**src/rtl/fetch_sequencer.sv**
```systemverilog
// fetch_sequencer: owns the fetch PC of the pipelined MIPS core and drives the
// instruction memory address directly.
//
// State table:
//   state  | meaning
//   RUN    | normal fetch; pc_f advances by +4 or to a branch target
//   SQUASH | post-ERET bubbles; pc_f holds at EPC, fetch slots invalid
//
// Ports:
//   clk, reset         rising-edge clock, async active-high reset
//   stall              D-stage hazard stall; PC, state and bubble count hold
//   br_take/br_target  D-stage taken branch/jump and its target
//   exc_req            CP0 accepted exception/interrupt; jump to HANDLER
//   eret_req/epc       ERET in D and its return address
//   pc_f               current fetch address
//   fetch_valid        word at pc_f is a real instruction (else inject nop)
//   adel_f             fetch address error at pc_f
//   squash_busy        sequencer is in SQUASH
//   fetch_cnt          count of valid, unstalled fetches (wraps)
module fetch_sequencer #(
    parameter logic [31:0] PC_RESET     = 32'h0000_3000,
    parameter logic [31:0] HANDLER      = 32'h0000_4180,
    parameter logic [31:0] IM_BASE      = 32'h0000_3000,
    parameter logic [31:0] IM_TOP       = 32'h0000_6FFC,
    parameter int unsigned ERET_BUBBLES = 1
) (
    input  logic        clk,
    input  logic        reset,
    input  logic        stall,
    input  logic        br_take,
    input  logic [31:0] br_target,
    input  logic        exc_req,
    input  logic        eret_req,
    input  logic [31:0] epc,
    output logic [31:0] pc_f,
    output logic        fetch_valid,
    output logic        adel_f,
    output logic        squash_busy,
    output logic [31:0] fetch_cnt
);

    typedef enum logic {
        RUN    = 1'b0,
        SQUASH = 1'b1
    } state_t;

    localparam logic [1:0] BUB_INIT = 2'(ERET_BUBBLES);

    state_t     state;
    logic [1:0] bub_cnt;

    assign adel_f      = (pc_f[1:0] != 2'b00) || (pc_f < IM_BASE) || (pc_f > IM_TOP);
    // The slot fetched alongside an ERET in D is wrong-path, stalled or not.
    assign fetch_valid = !adel_f && (state == RUN) && !eret_req;
    assign squash_busy = (state == SQUASH);

    always_ff @(posedge clk or posedge reset) begin
        if (reset) begin
            pc_f      <= PC_RESET;
            state     <= RUN;
            bub_cnt   <= 2'd0;
            fetch_cnt <= 32'd0;
        end else begin
            if (fetch_valid && !stall && !exc_req)
                fetch_cnt <= fetch_cnt + 32'd1;

            if (exc_req) begin
                pc_f    <= HANDLER;
                state   <= RUN;
                bub_cnt <= 2'd0;
            end else if (eret_req && !stall) begin
                pc_f <= epc;
                if (ERET_BUBBLES == 0) begin
                    state <= RUN;
                end else begin
                    state   <= SQUASH;
                    bub_cnt <= BUB_INIT;
                end
            end else if (stall) begin
                // hold everything; a stalled ERET is re-presented by D
            end else if (state == SQUASH) begin
                bub_cnt <= bub_cnt - 2'd1;
                if (bub_cnt == 2'd1)
                    state <= RUN;
            end else if (br_take) begin
                pc_f <= br_target;
            end else begin
                pc_f <= pc_f + 32'd4;
            end
        end
    end

endmodule

```
**config.mk**
```make
export PLATFORM = ihp-sg13g2
export DESIGN_NAME = fetch_sequencer
export DESIGN_NICKNAME = d
export VERILOG_FILES = /design/src/rtl/fetch_sequencer.sv
export SDC_FILE = /design/constraint.sdc
export NUM_CORES = 1
export LEC_CHECK = 0
export BUFFER_PORTS_ARGS = -buffer_cell sg13g2_buf_2
export CAP_MARGIN = 10
export CORE_MARGIN = 20
export CORE_UTILIZATION = 30
export DETAILED_ROUTE_END_ITERATION = 7
export GPL_TIMING_DRIVEN = 0
export HOLD_SLACK_MARGIN = 0.02
export SYNTH_ARGS = -nofsm -noshare
export SYNTH_HDL_FRONTEND = slang
export SYNTH_SLANG_ARGS = --single-unit
```
**constraint.sdc**
```tcl
create_clock -name clk -period 1.7 [get_ports clk]
set_input_delay 0.085 -clock clk [delete_from_list [all_inputs] [get_ports clk]]
set_output_delay 0.085 -clock clk [all_outputs]
set_load 0.1 [all_outputs]
```
==> impl_metrics.py <==
metrics = {
    "run_status": {
        "status": "complete, but fails checks",
        "violations": "max-fanout violations, negative setup slack",
    },
    "worst_setup_path": {
        "startpoint": "squash_busy",
        "crit_chain": "buf_8 > nor3_1 > and2_1 > buf_1 > and2_1 > mux2_1 > nor3_1 > dlygate4sd3_1",
        "cp-end-kind": "flop",
        "cp-endpoint": "pc_f[17]",
        "crit_slowest_cell": "dlygate4sd3_1",
        "reg2reg_setup_slack_ns": -0.01,
        "cp_num_cells": 8,
        "worstSetupPathType": "flop to flop",
        "rr_startpoint": "squash_busy",
        "worstPathMaxFanout": 7,
        "slowest_delay_ns": 0.38,
        "r2r_end": "pc_f[17]",
        "startpoint_type": "flop",
        "arrival_ns": 1.89,
        "cpLargestDelayFamily": "simple AND/OR/NAND/NOR gates",
        "path_buf_inv": 3,
        "reg2regPathDepth": 8,
        "required_ns": 1.87,
    },
    "layout": {
        "drive_above_1_share_pct": 26.62,
        "design_area_sq_mm": 0.01032,
        "stdcell_count": 710,
        "area_growth_pct": 38.26,
        "fin_nets": 769,
        "final_util_pct": 42.30,
        "n_antenna_cell": 0,
    },
    "timing": {
        "finalCritPeriodShare_pct": 100.8,
        "relSlewSlack_pct": 83.67,
        "drv_fanout": 1,
        "fin_crit_ns": 1.714,
        "drv_slew": 0,
        "worst_slack_ns": -0.01416,
        "skew_ns": 0.005847,
        "rsz0062_at_grt": "true",
        "hold_violations": 0,
        "max_freq_ghz": 0.5834,
        "setup_violations": 1,
        "tightest_slew_ns": 0.4095,
    },
    "pwr": {
        "seq_power_share_pct": 44.6,
        "leakagePower_nw": 951.6,
        "finalPower_mw": 5.093,
        "p_per_area_mw_per_mm2": 493.5,
        "irDropWorstVdd_v": 0.008710,
        "pwr-share-clk_pct": 40.5,
        "switching_share_pct": 23.77,
        "p_int_mw": 3.881,
        "p_switching_mw": 1.211,
        "power_frac_comb_pct": 14.8,
    },
    "synthesis": {
        "synth_seq_area_share_pct": 43.97,
        "syn-instance-count": 490,
        "yosysUniqueCellTypes": 29,
        "ys_top_cells_by_area": "dfrbpq_1 44%, xnor2_1 7.6%, o21ai_1 5.6%",
        "ys_seq_elements": 67,
        "synth_top_cell_by_area": "dfrbpq_1",
        "yosys_most_used_dff": "dfrbpq_1",
        "ys_warn_count": 1,
        "synth_fp_nets": 560,
        "syn_area_per_cell_sq_um": 15.23,
        "synth_top_area_share_pct": 43.97,
        "synth_area_sq_mm": 0.007464,
    },
    "clocking": {
        "cts_root_buf": "buf_8",
        "clk_latency_ns": 0.29,
        "htreeDepth": 4,
        "cts_buffer_depth": 2,
        "clock_sinks": 67,
        "clk_pin_slew_worst_paths_ns": 0.03,
        "cts_tree": "done",
        "numCtsBuffers": 17,
    },
    "floorplan": {
        "ios": 137,
        "core_sq_mm": 0.02440,
        "die_area_sq_mm": 0.03910,
        "tap_cells": 0,
        "start_util_pct": 30.59,
        "rows": 41,
        "fp.dieW_microns": 197.7,
        "die_h_microns": 197.7,
    },
    "drt": {
        "wl_metal2_microns": 11140,
        "viasPerCell": 6.218,
        "drtAntennaViolNets": 0,
        "wl_metal3_microns": 10830,
        "metal4_length_microns": 1142,
        "first_iter_violations": 241,
        "wirelength_microns": 23120,
        "vias": 4415,
        "first_pass_iters": 5,
        "wl_per_cell_microns": 32.56,
        "drc": 0,
    },
    "grt": {
        "antenna_found_initial": 0,
        "grt_pass1_wl_microns": 33960,
        "grt_overflow": 0,
        "grt_max_degree": 17,
        "grt_pass1_vias": 4553,
        "grt_util_all_layers_pct": 7.871,
    },
    "place": {
        "port_buffers": 132,
        "dp_hpwl_microns": 18200,
        "dp_cells": 653,
        "finalWeightedCongestion": 0.5948,
        "placed_cell_area_sq_mm": 0.009010,
    },
    "min_path": {
        "worstHoldPathType": "primary input to flop",
    },
    "flow_run": {
        "max_cap_violations": 0,
    },
}
-- power groups by stage --
stage | clock network (mW) | logic (mW) | registers (mW)
CTS | 2.08 | 0.751 | 2.27
floorplan | 0 | 0.257 | 2.52
finish | 2.06 | 0.756 | 2.27
detailed placement | 0 | 0.711 | 2.29
global placement | 0 | 0.685 | 2.29
global route | 2.15 | 0.803 | 2.28
-- layer usage --
metal	global-route usage (%)	share of wire (%)	up-vias
Metal1	-	-	2223
Metal2	18.95	48	2014
Metal3	12.79	47	176
Metal4	0.4908	4.9	2
Metal5	0	0.022	-
-- state kept, by name, summed over array words and instances, names as in the netlist --
signal       flops
squash_busy      1
bub_cnt          2
pc_f            32
fetch_cnt       32
-- per-stage QoR --
stage / setup slack [ns] / hold slack (ns) / TNS, ns
after floorplan: -0.9281 / 0.1974 / -2.564
after global placement: -0.3323 / 0.2570 / -22.65
after detailed placement: -0.5310 / 0.2788 / -6.386
after CTS: 0.01277 / 0.02047 / 0
after global routing: -0.09455 / 0.02745 / -0.09455
final: -0.01416 / 0.02330 / -0.01416
-- final cells by class --
type / instances / area, sq um
Buffer: 39 / 395.5
Clock inverter: 13 / 70.76
Multi-Input combinational cell: 358 / 3832
Timing Repair Buffer: 191 / 1853
Inverter: 25 / 136.1
Clock buffer: 17 / 749.3
Sequential cell: 67 / 3284
Fill cell: 1493 / 14080
-- layout by cell type (no fill, tap or decap), drive strengths merged, types with 6 or more instances in the layout --
cell type    instances
dfrbpq              67
and2                21
a221oi               9
xnor2               39
nand3               35
nor3                21
buf                227
nand2               36
a21o                 6
mux2                 6
and4                12
nor4                17
o21ai               46
nor2                20
nand2b              11
a21oi               26
nand4               20
dlygate4sd3         20
inv                 38
a22oi               12
-- worst min-delay path by stage --
stage | startpoint | end | cells after the start | slack, ns
final | epc[19] | pc_f[19] | 3 | 0.02
after global routing | epc[19] | pc_f[19] | 3 | 0.03
after CTS | epc[19] | pc_f[19] | 3 | 0.02
after detailed placement | epc[16] | pc_f[16] | 3 | 0.28
after global placement | stall | bub_cnt[0] | 2 | 0.26
after floorplan | epc[16] | pc_f[16] | 2 | 0.20
-- logic make-up (layout without fill, tap and decap cells) --
| group | count (synthesis) | count (layout) | share of synthesized area [%] |
|---|---|---|---|
| AOI/OAI and AO/OA | 99 | 99 | 13.27 |
| xor gates and xnor gates | 44 | 44 | 8.557 |
| buffers and inverters | 65 | 285 | 6.199 |
| DFF | 67 | 67 | 43.97 |
| muxes | 6 | 6 | 1.459 |
| and+or+nand+nor | 209 | 209 | 26.55 |
-- worst min-delay path: stages --
cell and delay (ns):
buf_2 0.06, o21ai_1 0.09, a21oi_1 0.04
-- synthesized netlist by cell type, types with 15 or more instances --
library cell,n
a21oi_1,26
and2_1,21
buf_1,34
dfrbpq_1,67
inv_1,25
nand2_1,36
nand3_1,35
nand4_1,20
nor2_1,20
nor3_1,21
nor4_1,15
o21ai_1,46
xnor2_1,39
-- what timing repair did --
item / CTS / global route
hold buffers: 20 / 0
gates resized for setup: 9 / 10
pin swaps: 4 / 2
setup buffers: 6 / 2
setup endpoints to repair: 27 / 23
hold endpoints to repair: 15 / 0
No activity file was read; power rests on OpenSTA's default activity.
